## src/rtl/mem_access_unit_pkg.sv

```systemverilog
// Shared types and constants for the data-memory access stage.
package mem_access_unit_pkg;

  localparam int unsigned DATA_WIDTH             = 32;
  localparam int unsigned ADDR_WIDTH             = 32;
  localparam int unsigned NUM_LANES              = DATA_WIDTH / 8;
  localparam int unsigned TIMEOUT_CYCLES_DEFAULT = 16;

  typedef enum logic [1:0] {
    ST_IDLE,
    ST_REQ,
    ST_WAIT,
    ST_RESP
  } state_t;

  typedef enum logic [1:0] {
    SZ_BYTE,
    SZ_HALF,
    SZ_WORD
  } size_t;

  localparam logic [2:0] F3_LB  = 3'b000;
  localparam logic [2:0] F3_LH  = 3'b001;
  localparam logic [2:0] F3_LW  = 3'b010;
  localparam logic [2:0] F3_LBU = 3'b100;
  localparam logic [2:0] F3_LHU = 3'b101;
  localparam logic [2:0] F3_SB  = 3'b000;
  localparam logic [2:0] F3_SH  = 3'b001;
  localparam logic [2:0] F3_SW  = 3'b010;

  // Undefined encodings fall back to a full-word access.
  function automatic size_t access_size(input logic is_store, input logic [2:0] funct3);
    size_t sz;
    sz = SZ_WORD;
    if (is_store) begin
      case (funct3)
        F3_SB:   sz = SZ_BYTE;
        F3_SH:   sz = SZ_HALF;
        default: sz = SZ_WORD;
      endcase
    end else begin
      case (funct3)
        F3_LB, F3_LBU: sz = SZ_BYTE;
        F3_LH, F3_LHU: sz = SZ_HALF;
        default:       sz = SZ_WORD;
      endcase
    end
    return sz;
  endfunction

endpackage

```

## src/rtl/mem_access_unit_load_extend.sv

```systemverilog
// Selects the addressed byte/half lane of a read word and sign/zero-extends it.
module mem_access_unit_load_extend
  import mem_access_unit_pkg::*;
#(
  parameter  int unsigned DWIDTH = DATA_WIDTH,
  localparam int unsigned OFF_W  = $clog2(DWIDTH / 8)
) (
  input  logic [DWIDTH-1:0] rdata,
  input  logic [OFF_W-1:0]  offset,
  input  logic [2:0]        funct3,
  output logic [DWIDTH-1:0] ext_data_c
);

  logic [7:0]  byte_lane;
  logic [15:0] half_lane;

  always_comb begin
    byte_lane  = 8'(rdata >> {offset, 3'b000});
    half_lane  = 16'(rdata >> {offset[OFF_W-1:1], 4'b0000});
    ext_data_c = rdata;
    case (funct3)
      F3_LB:   ext_data_c = {{(DWIDTH-8){byte_lane[7]}}, byte_lane};
      F3_LBU:  ext_data_c = {{(DWIDTH-8){1'b0}}, byte_lane};
      F3_LH:   ext_data_c = {{(DWIDTH-16){half_lane[15]}}, half_lane};
      F3_LHU:  ext_data_c = {{(DWIDTH-16){1'b0}}, half_lane};
      default: ext_data_c = rdata;
    endcase
  end

endmodule

```

## src/rtl/mem_access_unit.sv

```systemverilog
// Data-memory access stage: req/gnt/rvalid bus handshake, lane steering,
// load extension, misalignment detection and bus timeout.
module mem_access_unit
  import mem_access_unit_pkg::*;
#(
  parameter int unsigned DWIDTH         = DATA_WIDTH,
  parameter int unsigned AWIDTH         = ADDR_WIDTH,
  parameter int unsigned TIMEOUT_CYCLES = TIMEOUT_CYCLES_DEFAULT
) (
  input  logic                clk,
  input  logic                reset,
  input  logic                valid_i,
  input  logic                memren_i,
  input  logic                memwen_i,
  input  logic [2:0]          funct3_i,
  input  logic [AWIDTH-1:0]   addr_i,
  input  logic [DWIDTH-1:0]   store_data_i,
  output logic                stall_o,
  output logic                dmem_req_o,
  output logic                dmem_we_o,
  output logic [AWIDTH-1:0]   dmem_addr_o,
  output logic [DWIDTH-1:0]   dmem_wdata_o,
  output logic [DWIDTH/8-1:0] dmem_be_o,
  input  logic                dmem_gnt_i,
  input  logic                dmem_rvalid_i,
  input  logic [DWIDTH-1:0]   dmem_rdata_i,
  output logic [DWIDTH-1:0]   memory_data_o,
  output logic                done_o,
  output logic                misaligned_o,
  output logic                timeout_o
);

  localparam int unsigned LANES = DWIDTH / 8;
  localparam int unsigned OFF_W = $clog2(LANES);
  localparam int unsigned CNT_W = $clog2(TIMEOUT_CYCLES + 1);

  state_t             state_q, state_d;
  logic [CNT_W-1:0]   cnt_q, cnt_d;
  logic               we_q, we_d;
  logic [2:0]         funct3_q, funct3_d;
  logic [OFF_W-1:0]   off_q, off_d;

  logic               req_d, dwe_d, done_d, mis_d, tmo_d;
  logic [AWIDTH-1:0]  addr_d;
  logic [DWIDTH-1:0]  wdata_d, mem_data_d;
  logic [LANES-1:0]   be_d;

  logic               mem_op_c;
  size_t              size_c;
  logic               misaligned_c;
  logic               timeout_hit_c;
  logic [LANES-1:0]   be_c;
  logic [DWIDTH-1:0]  wdata_c;
  logic [DWIDTH-1:0]  ext_data_c;

  assign mem_op_c      = memren_i | memwen_i;
  assign size_c        = access_size(memwen_i, funct3_i);
  assign misaligned_c  = ((size_c == SZ_HALF) && addr_i[0]) ||
                         ((size_c == SZ_WORD) && (addr_i[OFF_W-1:0] != '0));
  assign timeout_hit_c = (cnt_q == CNT_W'(TIMEOUT_CYCLES - 1));

  assign stall_o = ((state_q == ST_IDLE) && valid_i && mem_op_c) ||
                   (state_q == ST_REQ) || (state_q == ST_WAIT);

  // Store lane steering from the incoming address and size.
  always_comb begin
    be_c    = '1;
    wdata_c = store_data_i;
    case (size_c)
      SZ_BYTE: begin
        be_c    = LANES'(1) << addr_i[OFF_W-1:0];
        wdata_c = {LANES{store_data_i[7:0]}};
      end
      SZ_HALF: begin
        be_c    = LANES'(3) << {addr_i[OFF_W-1:1], 1'b0};
        wdata_c = {(LANES/2){store_data_i[15:0]}};
      end
      default: begin
        be_c    = '1;
        wdata_c = store_data_i;
      end
    endcase
  end

  mem_access_unit_load_extend #(
    .DWIDTH (DWIDTH)
  ) u_load_extend (
    .rdata      (dmem_rdata_i),
    .offset     (off_q),
    .funct3     (funct3_q),
    .ext_data_c (ext_data_c)
  );

  // Next-state and next-output logic.
  always_comb begin
    state_d    = state_q;
    cnt_d      = cnt_q;
    we_d       = we_q;
    funct3_d   = funct3_q;
    off_d      = off_q;
    req_d      = 1'b0;
    done_d     = 1'b0;
    mis_d      = 1'b0;
    tmo_d      = 1'b0;
    mem_data_d = memory_data_o;
    addr_d     = dmem_addr_o;
    dwe_d      = dmem_we_o;
    wdata_d    = dmem_wdata_o;
    be_d       = dmem_be_o;

    case (state_q)
      ST_IDLE: begin
        if (valid_i && mem_op_c) begin
          we_d     = memwen_i;
          funct3_d = funct3_i;
          off_d    = addr_i[OFF_W-1:0];
          if (misaligned_c) begin
            state_d    = ST_RESP;
            done_d     = 1'b1;
            mis_d      = 1'b1;
            mem_data_d = '0;
          end else begin
            state_d = ST_REQ;
            req_d   = 1'b1;
            cnt_d   = '0;
            addr_d  = {addr_i[AWIDTH-1:OFF_W], OFF_W'(0)};
            dwe_d   = memwen_i;
            be_d    = memwen_i ? be_c : '0;
            wdata_d = memwen_i ? wdata_c : '0;
          end
        end
      end

      ST_REQ: begin
        cnt_d = cnt_q + CNT_W'(1);
        req_d = 1'b1;
        if (dmem_gnt_i && we_q) begin
          state_d = ST_RESP;
          req_d   = 1'b0;
          done_d  = 1'b1;
        end else if (timeout_hit_c) begin
          state_d    = ST_RESP;
          req_d      = 1'b0;
          done_d     = 1'b1;
          tmo_d      = 1'b1;
          mem_data_d = '0;
        end else if (dmem_gnt_i) begin
          state_d = ST_WAIT;
          req_d   = 1'b0;
        end
      end

      ST_WAIT: begin
        cnt_d = cnt_q + CNT_W'(1);
        if (dmem_rvalid_i) begin
          state_d    = ST_RESP;
          done_d     = 1'b1;
          mem_data_d = ext_data_c;
        end else if (timeout_hit_c) begin
          state_d    = ST_RESP;
          done_d     = 1'b1;
          tmo_d      = 1'b1;
          mem_data_d = '0;
        end
      end

      ST_RESP: begin
        state_d = ST_IDLE;
      end

      default: begin
        state_d = ST_IDLE;
      end
    endcase
  end

  always_ff @(posedge clk) begin
    if (!reset) begin
      state_q       <= ST_IDLE;
      cnt_q         <= '0;
      we_q          <= 1'b0;
      funct3_q      <= '0;
      off_q         <= '0;
      dmem_req_o    <= 1'b0;
      dmem_we_o     <= 1'b0;
      dmem_addr_o   <= '0;
      dmem_wdata_o  <= '0;
      dmem_be_o     <= '0;
      memory_data_o <= '0;
      done_o        <= 1'b0;
      misaligned_o  <= 1'b0;
      timeout_o     <= 1'b0;
    end else begin
      state_q       <= state_d;
      cnt_q         <= cnt_d;
      we_q          <= we_d;
      funct3_q      <= funct3_d;
      off_q         <= off_d;
      dmem_req_o    <= req_d;
      dmem_we_o     <= dwe_d;
      dmem_addr_o   <= addr_d;
      dmem_wdata_o  <= wdata_d;
      dmem_be_o     <= be_d;
      memory_data_o <= mem_data_d;
      done_o        <= done_d;
      misaligned_o  <= mis_d;
      timeout_o     <= tmo_d;
    end
  end

endmodule
```

## config.mk

```make
export PLATFORM = ihp-sg13g2
export DESIGN_NAME = mem_access_unit
export DESIGN_NICKNAME = d
export VERILOG_FILES = /design/src/rtl/mem_access_unit_pkg.sv /design/src/rtl/mem_access_unit_load_extend.sv /design/src/rtl/mem_access_unit.sv
export SDC_FILE = /design/constraint.sdc
export NUM_CORES = 1
export LEC_CHECK = 0
export CELL_PAD_IN_SITES_DETAIL_PLACEMENT = 0
export CELL_PAD_IN_SITES_GLOBAL_PLACEMENT = 1
export CORE_ASPECT_RATIO = 1.1
export CORE_UTILIZATION = 45
export DETAILED_ROUTE_END_ITERATION = 7
export DONT_BUFFER_PORTS = 1
export PLACE_DENSITY_LB_ADDON = 0.1
export SYNTH_ARGS = -nofsm -noshare
export SYNTH_HDL_FRONTEND = slang
export SYNTH_SLANG_ARGS = --single-unit
```

## constraint.sdc

```tcl
create_clock -name clk -period 1.6 [get_ports clk]
set_input_delay 0.08 -clock clk [delete_from_list [all_inputs] [get_ports clk]]
set_output_delay 0.08 -clock clk [all_outputs]
set_load 0.05 [all_outputs]
```

## ihp-sg13g2_excerpts/config.mk

```make
# From ihp-sg13g2/config.mk (excerpt)
# The design's config.mk overrides what is set with ?=.
export DONT_USE_CELLS += \
sg13g2_lgcp_1 \
sg13g2_sighold \
sg13g2_slgcp_1 \
sg13g2_dfrbp_2
export IO_PLACER_V ?= Metal2
export IO_PLACER_H ?= Metal3
export MIN_ROUTING_LAYER    ?= Metal2
export MAX_ROUTING_LAYER    ?= Metal5
```

## ihp-sg13g2_excerpts/tech.lef

```lef
# From ihp-sg13g2/lef/sg13g2_tech.lef (excerpt)
LAYER Metal2
  TYPE ROUTING ;
  DIRECTION VERTICAL ;
  PITCH 0.48 ;
  WIDTH 0.20 ;
END Metal2
LAYER Metal3
  TYPE ROUTING ;
  DIRECTION HORIZONTAL ;
  PITCH 0.42 ;
  WIDTH 0.20 ;
END Metal3
LAYER Metal4
  TYPE ROUTING ;
  DIRECTION VERTICAL ;
  PITCH 0.48 ;
  WIDTH 0.20 ;
END Metal4
LAYER Metal5
  TYPE ROUTING ;
  DIRECTION HORIZONTAL ;
  PITCH 0.42 ;
  WIDTH 0.20 ;
END Metal5
# From ihp-sg13g2/lef/sg13g2_stdcell.lef (excerpt)
SITE CoreSite
  CLASS CORE ;
  SIZE 0.48 BY 3.78 ;
END CoreSite
```

## ihp-sg13g2_excerpts/setRC.tcl

```tcl
# From ihp-sg13g2/setRC.tcl (excerpt)
# Resistance in kohm and capacitance in pF, per um of wire. Final timing uses extracted values instead.
set_layer_rc -layer Metal2 -resistance 2.53519E-03 -capacitance 1.69121E-04
set_layer_rc -layer Metal3 -resistance 1.54329E-03 -capacitance 1.82832E-04
set_layer_rc -layer Metal4 -resistance 6.31424E-04 -capacitance 1.66454E-04
set_layer_rc -layer Metal5 -resistance 6.84051E-04 -capacitance 8.57431E-05
set_wire_rc -signal -resistance 2.07259E-03 -capacitance 1.73072E-04
set_wire_rc -clock -resistance 2.48603E-03 -capacitance 1.44812E-04
```

## ihp-sg13g2_excerpts/cells.lib

```liberty
/* Parts of the Liberty data used for synthesis and timing (excerpt, values as in the source).
   Cells: for some kinds of gate, the type with the most instances after synthesis of run 1. It also
   covers part of the worst setup path after synthesis of run 1. Some of that path's arcs have their
   delay table, in full. Where several tables fit an arc's edges, the slowest sets its delay; tables
   that set no delay on this path are left out. Other cells, attributes and tables are omitted. */
/* ihp-sg13g2/lib/sg13g2_stdcell_typ_1p20V_25C.lib */
library (sg13g2_stdcell_typ_1p20V_25C) {
  delay_model : table_lookup;
  capacitive_load_unit (1,pf);
  leakage_power_unit : "1pW";
  time_unit : "1ns";
  voltage_unit : "1V";
  nom_temperature : 25;
  nom_voltage : 1.2;
  operating_conditions (sg13g2_stdcell_typ_1p20V_25C) {
    process : 1;
    temperature : 25;
    voltage : 1.2;
  }
  lu_table_template (TIMING_DELAY_7x7ds1) {
    variable_1 : input_net_transition;
    variable_2 : total_output_net_capacitance;
  }
  cell (sg13g2_a21oi_1) {
    area : 9.072;
    cell_leakage_power : 114.477;
    pin (Y) {
      direction : "output";
      function : "!((A1*A2)+B1)";
      max_capacitance : 0.3;
    }
    pin (A1) {
      direction : "input";
      capacitance : 0.00301392;
      rise_capacitance : 0.00298592;
      fall_capacitance : 0.00304192;
    }
    pin (A2) {
      direction : "input";
      capacitance : 0.00304949;
      rise_capacitance : 0.00309582;
      fall_capacitance : 0.00300316;
    }
    pin (B1) {
      direction : "input";
      capacitance : 0.00287829;
      rise_capacitance : 0.0029488;
      fall_capacitance : 0.00280779;
    }
  }
  cell (sg13g2_a221oi_1) {
    area : 14.5152;
    pin (Y) {
      direction : "output";
      function : "!((A1*A2)+(B1*B2)+C1)";
      max_capacitance : 0.3;
      timing () {
        related_pin : "B1";
        timing_sense : negative_unate;
        timing_type : combinational;
        when : "(A1 * !A2 * B2 * !C1)";
        cell_rise (TIMING_DELAY_7x7ds1) {
          index_1 ("0.0186, 0.0966, 0.174, 0.3294, 0.6408, 1.263, 2.5074");
          index_2 ("0.001, 0.0234, 0.039, 0.0648, 0.108, 0.18, 0.3");
          values ( \
            "0.0954356, 0.296232, 0.433787, 0.660945, 1.04095, 1.67418, 2.72955", \
            "0.122105, 0.32595, 0.464102, 0.691878, 1.0722, 1.70558, 2.76193", \
            "0.141586, 0.351917, 0.490416, 0.718543, 1.0994, 1.73289, 2.78956", \
            "0.169938, 0.40228, 0.54362, 0.772564, 1.15366, 1.78748, 2.84372", \
            "0.207464, 0.48954, 0.64349, 0.881386, 1.26593, 1.90095, 2.95675", \
            "0.254606, 0.618826, 0.801697, 1.06937, 1.4767, 2.12261, 3.17955", \
            "0.323366, 0.80188, 1.03714, 1.36095, 1.83484, 2.5348, 3.6255" \
          );
        }
      }
    }
    pin (A1) {
      direction : "input";
      capacitance : 0.00296655;
      rise_capacitance : 0.00294125;
      fall_capacitance : 0.00299185;
    }
    pin (A2) {
      direction : "input";
      capacitance : 0.00300247;
      rise_capacitance : 0.00305076;
      fall_capacitance : 0.00295419;
    }
    pin (B1) {
      direction : "input";
      capacitance : 0.00292453;
      rise_capacitance : 0.00291621;
      fall_capacitance : 0.00293285;
    }
    pin (B2) {
      direction : "input";
      capacitance : 0.00302059;
      rise_capacitance : 0.00308525;
      fall_capacitance : 0.00295594;
    }
    pin (C1) {
      direction : "input";
      capacitance : 0.0028559;
      rise_capacitance : 0.00293337;
      fall_capacitance : 0.00277843;
    }
  }
  cell (sg13g2_and4_2) {
    area : 16.3296;
    pin (X) {
      direction : "output";
      function : "(A*B*C*D)";
      max_capacitance : 0.6;
      timing () {
        related_pin : "C";
        timing_sense : positive_unate;
        timing_type : combinational;
        cell_rise (TIMING_DELAY_7x7ds1) {
          index_1 ("0.0186, 0.0966, 0.174, 0.3294, 0.6408, 1.263, 2.5074");
          index_2 ("0.001, 0.0468, 0.078, 0.1296, 0.216, 0.36, 0.6");
          values ( \
            "0.164102, 0.26281, 0.310518, 0.384186, 0.50492, 0.704782, 1.03735", \
            "0.193103, 0.292539, 0.340481, 0.414482, 0.535171, 0.735165, 1.06751", \
            "0.216531, 0.317117, 0.364783, 0.438867, 0.559717, 0.759816, 1.09211", \
            "0.254728, 0.358528, 0.406767, 0.480894, 0.602009, 0.801888, 1.13449", \
            "0.314731, 0.423901, 0.473836, 0.548206, 0.669364, 0.869569, 1.20195", \
            "0.400302, 0.522698, 0.574139, 0.648452, 0.769316, 0.97, 1.30226", \
            "0.518775, 0.662981, 0.719697, 0.79917, 0.922077, 1.12172, 1.45368" \
          );
        }
      }
    }
    pin (A) {
      direction : "input";
      capacitance : 0.00237367;
      rise_capacitance : 0.00236495;
      fall_capacitance : 0.0023824;
    }
    pin (B) {
      direction : "input";
      capacitance : 0.00249258;
      rise_capacitance : 0.00253172;
      fall_capacitance : 0.00245345;
    }
    pin (C) {
      direction : "input";
      capacitance : 0.00249039;
      rise_capacitance : 0.00253879;
      fall_capacitance : 0.00244199;
    }
    pin (D) {
      direction : "input";
      capacitance : 0.0024971;
      rise_capacitance : 0.00255491;
      fall_capacitance : 0.00243929;
    }
  }
  cell (sg13g2_dfrbpq_1) {
    area : 48.9888;
    cell_leakage_power : 510.516;
    pin (Q) {
      direction : "output";
      function : "IQ";
      max_capacitance : 0.3;
      timing () {
        related_pin : "CLK";
        timing_sense : non_unate;
        timing_type : rising_edge;
        cell_rise (TIMING_DELAY_7x7ds1) {
          index_1 ("0.0186, 0.0966, 0.174, 0.3294, 0.6408, 1.263, 2.5074");
          index_2 ("0.001, 0.0234, 0.039, 0.0648, 0.108, 0.18, 0.3");
          values ( \
            "0.156312, 0.221556, 0.264872, 0.336742, 0.456284, 0.655461, 0.98727", \
            "0.193883, 0.259702, 0.303134, 0.374646, 0.494267, 0.693571, 1.02603", \
            "0.219552, 0.28525, 0.328671, 0.400172, 0.519756, 0.718981, 1.05283", \
            "0.258003, 0.323679, 0.367198, 0.438686, 0.558207, 0.75734, 1.0894", \
            "0.313349, 0.378983, 0.422406, 0.494019, 0.613563, 0.812697, 1.14462", \
            "0.389671, 0.455303, 0.498808, 0.570266, 0.689911, 0.889149, 1.22102", \
            "0.492522, 0.55849, 0.601935, 0.673454, 0.793027, 0.992345, 1.32417" \
          );
        }
      }
    }
    pin (CLK) {
      direction : "input";
      capacitance : 0.00276968;
      rise_capacitance : 0.00296935;
      fall_capacitance : 0.00253673;
    }
    pin (D) {
      direction : "input";
      capacitance : 0.00141962;
      rise_capacitance : 0.00140953;
      fall_capacitance : 0.00142972;
    }
    pin (RESET_B) {
      direction : "input";
      capacitance : 0.00508666;
      rise_capacitance : 0.00509659;
      fall_capacitance : 0.00507838;
    }
    ff (IQ,IQN) {
      clear : "RESET_B'";
      clocked_on : "CLK";
      next_state : "D";
    }
  }
  cell (sg13g2_inv_1) {
    area : 5.4432;
    cell_leakage_power : 63.0032;
    pin (Y) {
      direction : "output";
      function : "!(A)";
      max_capacitance : 0.3;
    }
    pin (A) {
      direction : "input";
      capacitance : 0.00286745;
      rise_capacitance : 0.0029192;
      fall_capacitance : 0.00281571;
    }
  }
  cell (sg13g2_nand2_1) {
    area : 7.2576;
    cell_leakage_power : 81.2456;
    pin (Y) {
      direction : "output";
      function : "!(A*B)";
      max_capacitance : 0.3;
    }
    pin (A) {
      direction : "input";
      capacitance : 0.00288593;
      rise_capacitance : 0.00292764;
      fall_capacitance : 0.00284422;
    }
    pin (B) {
      direction : "input";
      capacitance : 0.00297812;
      rise_capacitance : 0.00309603;
      fall_capacitance : 0.0028602;
    }
  }
  cell (sg13g2_o21ai_1) {
    area : 9.072;
    cell_leakage_power : 126.64;
    pin (Y) {
      direction : "output";
      function : "!((A1+A2)*B1)";
      max_capacitance : 0.3;
    }
    pin (A1) {
      direction : "input";
      capacitance : 0.00337155;
      rise_capacitance : 0.00346418;
      fall_capacitance : 0.00327892;
    }
    pin (A2) {
      direction : "input";
      capacitance : 0.0033406;
      rise_capacitance : 0.00352754;
      fall_capacitance : 0.00315366;
    }
    pin (B1) {
      direction : "input";
      capacitance : 0.00320963;
      rise_capacitance : 0.00329962;
      fall_capacitance : 0.00311964;
    }
  }
}
```

-- Cells and area after synthesis of run 1, for the excerpt's cell types
- instances and area (cell ; count ; total area (µm²)):
    o21ai_1 ; 136 ; 1233.8
    nand2_1 ; 119 ; 863.7
    dfrbpq_1 ; 116 ; 5682.7
    a21oi_1 ; 53 ; 480.8
    inv_1 ; 53 ; 288.5
    a221oi_1 ; 4 ; 58.1
    and4_2 ; 1 ; 16.3
    other types (26) ; 281 ; 2942.6
    total ; 763 ; 11566.5

-- Cell delays on the worst setup path before layout of run 1
No wires, ideal clock.
- path type: reg2reg
- clock arrival at the launching flip-flop: 0.0000 ns
- arc by arc (cell ; arc ; transitions ; input slew (ns) ; load capacitance (pF) ; cell delay (ns) ; arrival at the output (ns)):
    dfrbpq_1 ; CLK -> Q ; rise -> rise ; 0.0000 ; 0.0146 ; 0.1870 ; 0.1870
    and4_2 ; C -> X ; rise -> rise ; 0.0695 ; 0.0129 ; 0.2087 ; 0.3957
    nand2b_1 ; B -> Y ; rise -> fall ; 0.0615 ; 0.0036 ; 0.0622 ; 0.4579
    buf_4 ; A -> X ; fall -> fall ; 0.0398 ; 0.0205 ; 0.0862 ; 0.5441
    a221oi_1 ; B1 -> Y ; fall -> rise ; 0.0312 ; 0.0088 ; 0.1695 ; 0.7136
    and2_1 ; B -> X ; rise -> rise ; 0.1777 ; 0.0039 ; 0.1326 ; 0.8462
    buf_4 ; A -> X ; rise -> rise ; 0.0343 ; 0.0295 ; 0.1026 ; 0.9488
    buf_8 ; A -> X ; rise -> rise ; 0.0467 ; 0.0346 ; 0.0827 ; 1.0315
    o21ai_1 ; A1 -> Y ; rise -> fall ; 0.0318 ; 0.0014 ; 0.0527 ; 1.0843
- arrival: 1.0843 ns
- data required time: 1.4777 ns
- setup slack: 0.3934 ns

==> results.cfg, run 1 <==
[global_route]
grt_max_degree = 106
grt_pass1_wl_mm = 46.75
track_usage = 0.1076
grt_overflow = 0
grt_pass1_vias = 6382
antenna_found_initial = 0

[sta]
slew_headroom = 0.8644
holdWs_ps = 18.59
period_needed_ps = 1543
period_share = 0.9642
tightestPinTransition_ps = 340.1
drv_slew = 0
rsz0062_at_grt = false
hold_viol_final = 0
fmax_mhz = 648.2
drv_fanout = 2
setup_viol = 0
fin_setup_tns_ps = 0
skew_ps = 16.38

[place]
hpwl_mm = 20.94
gp_routability_congestion = 0.5897
dp_cells = 864
io_buffers = 0

[power]
power_mw = 9.384
power_frac_clock = 0.443
p_sw_mw = 1.875
comb_power_share = 0.090
p_int_mw = 7.508
cellPowerDensity_mw_per_mm2 = 571.5
p_leak_nw = 686.3
pwr-share-seq = 0.466
ir_drop_v = 0.007619
swShare = 0.1998

[critical_path]
cp_cell_sequence = buf_1, or2_1, nor2_1, and3_1, dlygate4sd3_1
crit_path_top_delay_cell = dlygate4sd3_1
cp.buffers_inverters = 2
start_kind = register
path_delay_family = simple AND/OR/NAND/NOR gates
critPathMaxStageDelay_ps = 380
critPathKind = reg -> reg
end_kind = register
r2r_setup_slack_ps = 60
path_max_fanout = 8
reg2reg_depth = 5
worstPathArrival_ps = 1800
r2r_start = state_q[1]
worstPathRequired_ps = 1850
r2r-end = misaligned_o

[job]
drv_cap = 0

[clock_tree]
ctsLongestPathBuffers = 3
clock_latency_ps = 380
cts_tree = built
numCtsBuffers = 49
clk_pin_slew_ps = 20
h-tree-depth = 5
cts_sinks = 116
root_buffer = buf_8

[floorplan]
rows = 44
start_util = 0.4571
dieArea_mm2 = 0.03816
io_pins = 212
core_area_mm2 = 0.02531
die_x_um = 187.9
die_h_um = 203.2
tapCellCount = 0

[layout]
stdcell_count = 1092
diodes = 0
drive_above_1_share = 0.05586
nets = 1188
fillers = 1251
area_growth_pct = 41.96
layout.cells.most_common = dlygate4sd3_1
mostFrequentLayoutCells = dlygate4sd3_1, o21ai_1, nand2_1

[routing]
vias = 6282
finalWirelength_mm = 31.19
first_iter_violations = 258
wl_metal3_mm = 13.70
drtAntennaViolNets = 0
vias_per_cell = 5.753
dr.pass1.iters = 4
wl_per_cell_um = 28.56
drc = 0
wl_metal4_um = 859
drt-metal2-wl_mm = 16.62

[logic_synthesis]
synth_top_area_share = 0.4913
ys_seq_area_frac = 0.4913
ys.flop_type = dfrbpq_1
syn_inst = 763
synth.ff_latch_count = 116
synth_top_area_cell = dfrbpq_1
syn_avg_cell_area_um2 = 15.16
synth_warnings = 1
ys_top_cells_by_area = dfrbpq_1, o21ai_1, nand2_1, a21o_1, a21oi_1
yosysUniqueCellTypes = 33
syn_area_mm2 = 0.01157

[status]
violations = fanout limit
outcome = finished with violations

[worst_hold_path]
min_to = dmem_be_o[2]
hold_depth = 4
hp-class = in -> reg
worstHoldStart = reset
per-layer routing:
layer   vias up  track usage  share of wire
Metal3      131       0.1655           0.44
Metal5        -            0        0.00051
Metal1     3212            -              -
Metal2     2937       0.2763           0.53
Metal4        2     0.001050          0.028
worst max-delay path by stage:
stage	startpoint	end	slack, ps	cells past startpoint
floorplan	cnt_q[2]	memory_data_o[16]	390	8
global placement	state_q[0]	dmem_wdata_o[21]	150	5
detailed placement	state_q[0]	dmem_addr_o[23]	90	7
CTS	state_q[0]	memory_data_o[3]	9	7
global route	state_q[1]	misaligned_o	2	5
finish	state_q[1]	misaligned_o	60	5
sequential cells by signal (all words and copies together) (netlist names), 2 cells and up:
register       count
cnt_q              5
dmem_addr_o       30
dmem_be_o          4
dmem_wdata_o      32
funct3_q           3
memory_data_o     32
off_q              2
state_q            2
final cells by class:
cell class / count / area [µm²] / share of cell area
tie: 118 / 856.4 / 0.05215
timing repair buffer: 223 / 3124 / 0.1903
multi-input combinational: 521 / 4899 / 0.2983
clock buffer: 49 / 1504 / 0.09160
sequential: 116 / 5683 / 0.3461
inverter: 53 / 288.5 / 0.01757
clock inverter: 12 / 65.32 / 0.003978
power by group through the flow:
stage | Clock [mW] | Sequential [mW] | Combinational (mW)
5_1_grt | 4.36 | 4.39 | 0.934
6_report | 4.16 | 4.38 | 0.849
2_1_floorplan | 0 | 4.36 | 0.518
3_3_place_gp | 0 | 4.40 | 0.526
4_1_cts | 4.17 | 4.38 | 0.796
3_5_place_dp | 0 | 4.41 | 0.539
timing repair:
action                                 CTS  global route
setup buffers                            0             2
resized for setup                        0             3
hold buffers                           157             5
endpoints found under the hold margin  115            45
setup endpoints to repair                0            23
cells in the mapped netlist (2+ instances only):
master,number
dfrbpq_1,116
and3_1,2
and2_1,5
nor2_2,2
buf_4,10
nand2_1,119
nand2b_1,5
buf_2,12
a22oi_1,9
or2_1,3
a21oi_1,53
a221oi_1,4
nor2_1,21
inv_1,53
nor2b_1,23
nor3_1,12
nand3b_1,9
nand4_1,2
buf_1,44
a21o_1,39
a21oi_2,2
nand3_1,43
buf_8,5
o21ai_1,136
mux2_1,11
or3_1,16
worst register-to-register path: stages (launching register included):
cell	delay, ps
dfrbpq_1	230
buf_1	170
or2_1	190
nor2_1	270
and3_1	200
dlygate4sd3_1	380
cells by family (layout without fill, tap and decap cells):
kind of cell | count (synthesis) | in the layout | synth area share
simple gates | 265 | 265 | 0.1959
flops | 116 | 116 | 0.4913
buf+inv | 124 | 337 | 0.08471
compound gates | 244 | 244 | 0.2083
mux | 11 | 11 | 0.01726
xor+xnor | 1 | 1 | 0.001255
other cells | 2 | 118 | 0.001255
stage by stage:
step / instance area [µm²] / util / setup WS, ps
4_1_cts: 16260 / 0.6425 / 9.203
6_report: 16420 / 0.6488 / 57.22
3_5_place_dp: 12130 / 0.4791 / 88.35
5_1_grt: 16420 / 0.6488 / 2.305
3_3_place_gp: 12120 / 0.4789 / 147.1
2_1_floorplan: 12410 / - / 393.4
Power figures use the tool's default switching activity.
==> run 2, diff against run 1 <==
- CORE_ASPECT_RATIO: 1.1 -> 0.8
==> results.cfg, run 2 (same netlist as run 1, synthesis figures left out) <==
[layout]
fillers = 1237
nets = 1175
stdcell_area_mm2 = 0.01606
area_growth_pct = 38.89
register_area_mm2 = 0.005685
stdcell_count = 1079
fin_util = 0.6433
top_regs = dmem_wdata_o: 32 flops, memory_data_o: 32 flops, dmem_addr_o: 30 flops
mostFrequentLayoutCells = o21ai_1, dlygate4sd3_1, nand2_1
diodes = 0
drive_above_1_share = 0.05931
multiInputGateArea_mm2 = 0.004893

[floorplan]
io_pins = 212
start_util = 0.4632
tapCellCount = 0
dieArea_mm2 = 0.03822
rows = 37
core_area_mm2 = 0.02497
die_x_um = 214.3
die_h_um = 178.4

[clock_tree]
clk_pin_slew_ps = 20
clock_latency_ps = 380
h-tree-depth = 5
numCtsBuffers = 49
cts_sinks = 116
cts_tree = built
root_buffer = buf_8
ctsLongestPathBuffers = 3

[routing]
drc = 0
drtAntennaViolNets = 0
finalWirelength_mm = 32.09
dr.pass1.iters = 5
vias = 6300
first_iter_violations = 383
wl_per_cell_um = 29.74
vias_per_cell = 5.839

[sta]
rsz0062_at_grt = false
holdWs_ps = 2.472
drv_slew = 0
fmax_mhz = 654.0
tightestPinTransition_ps = 343.2
fin_setup_tns_ps = 0
setup_viol = 0
setup_slack_ps = 70.93
slew_headroom = 0.8631
hold_viol_final = 0
drv_fanout = 1
period_needed_ps = 1529
skew_ps = 14.00
period_share = 0.9557

[critical_path]
start_kind = register
path_max_fanout = 6
end_kind = register
worstPathRequired_ps = 1850
path_delay_family = buffers and inverters
critPathMaxStageDelay_ps = 380
critPathKind = reg -> reg
worstPathArrival_ps = 1780
r2r_start = state_q[1]
r2r_setup_slack_ps = 70
r2r-end = dmem_req_o
crit_path_top_delay_cell = dlygate4sd3_1
cp.buffers_inverters = 5
cp_cell_sequence = buf_1, buf_1, inv_2, nand2_1, dlygate4sd3_1, a21oi_1, dlygate4sd3_1
reg2reg_depth = 7

[worst_hold_path]
hp-class = in -> reg
worstHoldStart = funct3_i[0]
hold_depth = 4
min_to = dmem_wdata_o[24]

[status]
violations = fanout limit
outcome = finished with violations

[power]
cellPowerDensity_mw_per_mm2 = 584.5
ir_drop_v = 0.006852
power_mw = 9.391
p_leak_nw = 680.8

[global_route]
use_metal2 = 0.2617
grt_max_degree = 62
track_usage = 0.1083
grt_pass1_vias = 6317
use_metal4 = 0.003504
use_metal3 = 0.1771
antenna_found_initial = 0
grt_pass1_wl_mm = 46.32
grt_overflow = 0
busiest_layer = Metal2

[place]
io_buffers = 0
gp_routability_congestion = 0.5598
dp_cells = 865
dpl_cell_area_mm2 = 0.01213
place_ws_ps = 67.61
hpwl_mm = 22.51

[job]
drv_cap = 0
[run 2: area by class of cell]
| type | instances | area share |
|---|---|---|
| clock buffers | 49 | 0.09363 |
| multi-input cells | 521 | 0.3046 |
| tie cells | 118 | 0.05331 |
| inverters | 53 | 0.01807 |
| flip-flops and latches | 116 | 0.3539 |
| repair buffers | 210 | 0.1725 |
| clock inverters | 12 | 0.004066 |
[run 2: layer usage]
metal   part of all wire  wire length, µm  vias up
Metal1                 -                -     3176
Metal2              0.51            16470     2958
Metal3              0.45            14580      164
Metal4             0.032             1029        2
Metal5           0.00019                6        -
[run 2: report_power, final]
group | switching, mW | total (mW) | internal (mW)
clock network | 1.19 | 4.18 | 2.98
logic | 0.445 | 0.834 | 0.389
registers | 0.264 | 4.38 | 4.12
[run 2: tightest hold or removal path: stages]
cell and delay, ps:
a21oi_1 90, o21ai_1 60, nand2_1 40, o21ai_1 50
[run 2: what timing repair did]
action	CTS	global route
resized for setup	0	5
setup buffers	0	5
endpoints found under the setup margin	0	32
endpoints found under the hold margin	113	0
hold buffers	136	0
[run 2: worst max path at each step]
stage,depth (start not counted),start,slack (ps),to
floorplan,8,cnt_q[2],390,memory_data_o[16]
global placement,5,state_q[0],70,dmem_wdata_o[27]
detailed placement,5,state_q[0],70,dmem_wdata_o[29]
CTS,8,state_q[0],30,memory_data_o[28]
global route,7,state_q[1],10,dmem_req_o
finish,7,state_q[1],70,dmem_req_o
==> run 3, diff against run 2 <==
- BUFFER_PORTS_ARGS: default -> -buffer_cell sg13g2_buf_2
- CORE_UTILIZATION: 45 -> 41
- DONT_BUFFER_PORTS: 1 -> default
==> results.cfg, run 3 (same netlist as run 1, synthesis figures left out) <==
[sta]
hold_viol_final = 0
period_share = 0.8892
setup_viol = 0
skew_ps = 12.62
drv_slew = 0
fin_setup_tns_ps = 0
drv_fanout = 1
rsz0062_at_grt = false
tightestPinTransition_ps = 351.2
fmax_mhz = 702.9
period_needed_ps = 1423
slew_headroom = 0.8599
setup_slack_ps = 177.3

[routing]
vias_per_cell = 5.119
wl_per_cell_um = 23.71
drtAntennaViolNets = 0
drc = 0
first_iter_violations = 279
dr.pass1.iters = 5
vias = 6337
finalWirelength_mm = 29.35

[floorplan]
dieArea_mm2 = 0.04127
rows = 39
die_x_um = 222.8
start_util = 0.4191
core_area_mm2 = 0.02760
tapCellCount = 0
die_h_um = 185.2
io_pins = 212

[clock_tree]
clk_pin_slew_ps = 20
clock_latency_ps = 370
h-tree-depth = 5
numCtsBuffers = 49
ctsResizeCount = 0
ctsLongestPathBuffers = 3
cts_sinks = 116
cts_tree = built
root_buffer = buf_8

[global_route]
grt_overflow = 0
track_usage = 0.09432
grt_pass1_vias = 6808
antenna_found_initial = 0
grt_pass1_wl_mm = 44.54
grt_max_degree = 17

[power]
p_leak_nw = 783.2
p_int_mw = 7.522
pwr-share-seq = 0.444
ir_drop_v = 0.01730
power_mw = 9.408
p_sw_mw = 1.886
power_frac_clock = 0.440
cellPowerDensity_mw_per_mm2 = 550.9
swShare = 0.2005
comb_power_share = 0.117

[layout]
nets = 1334
drive_above_1_share = 0.2165
mostFrequentLayoutCells = buf_2, o21ai_1, nand2_1
area_growth_pct = 47.64
diodes = 0
stdcell_area_mm2 = 0.01708
top_regs = dmem_wdata_o: 32 flops, memory_data_o: 32 flops, dmem_addr_o: 30 flops
layout.cells.most_common = buf_2

[worst_hold_path]
hp-class = in -> reg

[critical_path]
start_kind = register
r2r_setup_slack_ps = 220
worstPathRequired_ps = 1520
path_max_fanout = 7
end_kind = output pin
critPathKind = reg -> out
worstPathArrival_ps = 1340

[status]
violations = fanout limit
outcome = finished with violations

[place]
place_ws_ps = 119.7
gp_routability_congestion = 0.5521
dpl_cell_area_mm2 = 0.01421
io_buffers = 209
hpwl_mm = 22.71

[job]
drv_cap = 0
[run 3: cell type report]
class                      instances  area (µm²)
clock buffer                      49        1504
clock inverter                    12       65.32
fill                            1465       10520
inverter                          53       288.5
multi-input combinational        521        4890
sequential                       116        5683
tie                              118       856.4
timing repair buffer             369        3790
[run 3: worst max-delay path: stages (launching register included)]
cell and delay (ps):
dfrbpq_1 220, buf_1 110, nor2_2 130, a21o_1 150, buf_1 160, inv_1 60
buf_2 140
[run 3: per-layer routing]
| metal | wire length, µm | part of all wire | GRT usage | vias to the layer above |
|---|---|---|---|---|
| Metal5 | 6 | 0.00020 | 0 | - |
| Metal1 | - | - | - | 3492 |
| Metal3 | 14250 | 0.49 | 0.1668 | 71 |
| Metal2 | 14750 | 0.50 | 0.2145 | 2772 |
| Metal4 | 352 | 0.012 | 0 | 2 |
[run 3: what timing repair did]
item,4_1_cts,5_1_grt
hold endpoints to repair,79,0
endpoints found under the setup margin,0,16
setup buffers,0,2
hold buffers,78,0
[run 3: metrics by stage]
stage | std cells | util | hold slack (ps)
after floorplan | 879 | - | 175.6
after global placement | 1097 | 0.5150 | 252.0
after detailed placement | 1097 | 0.5150 | 253.0
after CTS | 1236 | 0.6180 | 33.44
after global routing | 1238 | 0.6188 | 31.13
final | 1238 | 0.6188 | 48.88
[run 3: path summary, 6_finish.rpt]
path / to / from / cells past startpoint
hold reg to reg: dmem_addr_o[16] / dmem_addr_o[16] / 2
setup reg to reg: dmem_addr_o[27] / state_q[1] / 9
hold / removal: memory_data_o[8] / dmem_rdata_i[8] / 4
setup / recovery: stall_o / state_q[1] / 6
[run 3: power groups by stage]
| stage | sequential, mW | clock, mW | combinational [mW] |
|---|---|---|---|
| 2_1_floorplan | 4.36 | 0 | 0.518 |
| 4_1_cts | 4.17 | 4.20 | 1.09 |
| 5_1_grt | 4.19 | 4.38 | 1.20 |
| 6_report | 4.17 | 4.14 | 1.10 |
| 3_5_place_dp | 4.20 | 0 | 0.966 |
| 3_3_place_gp | 4.20 | 0 | 0.966 |
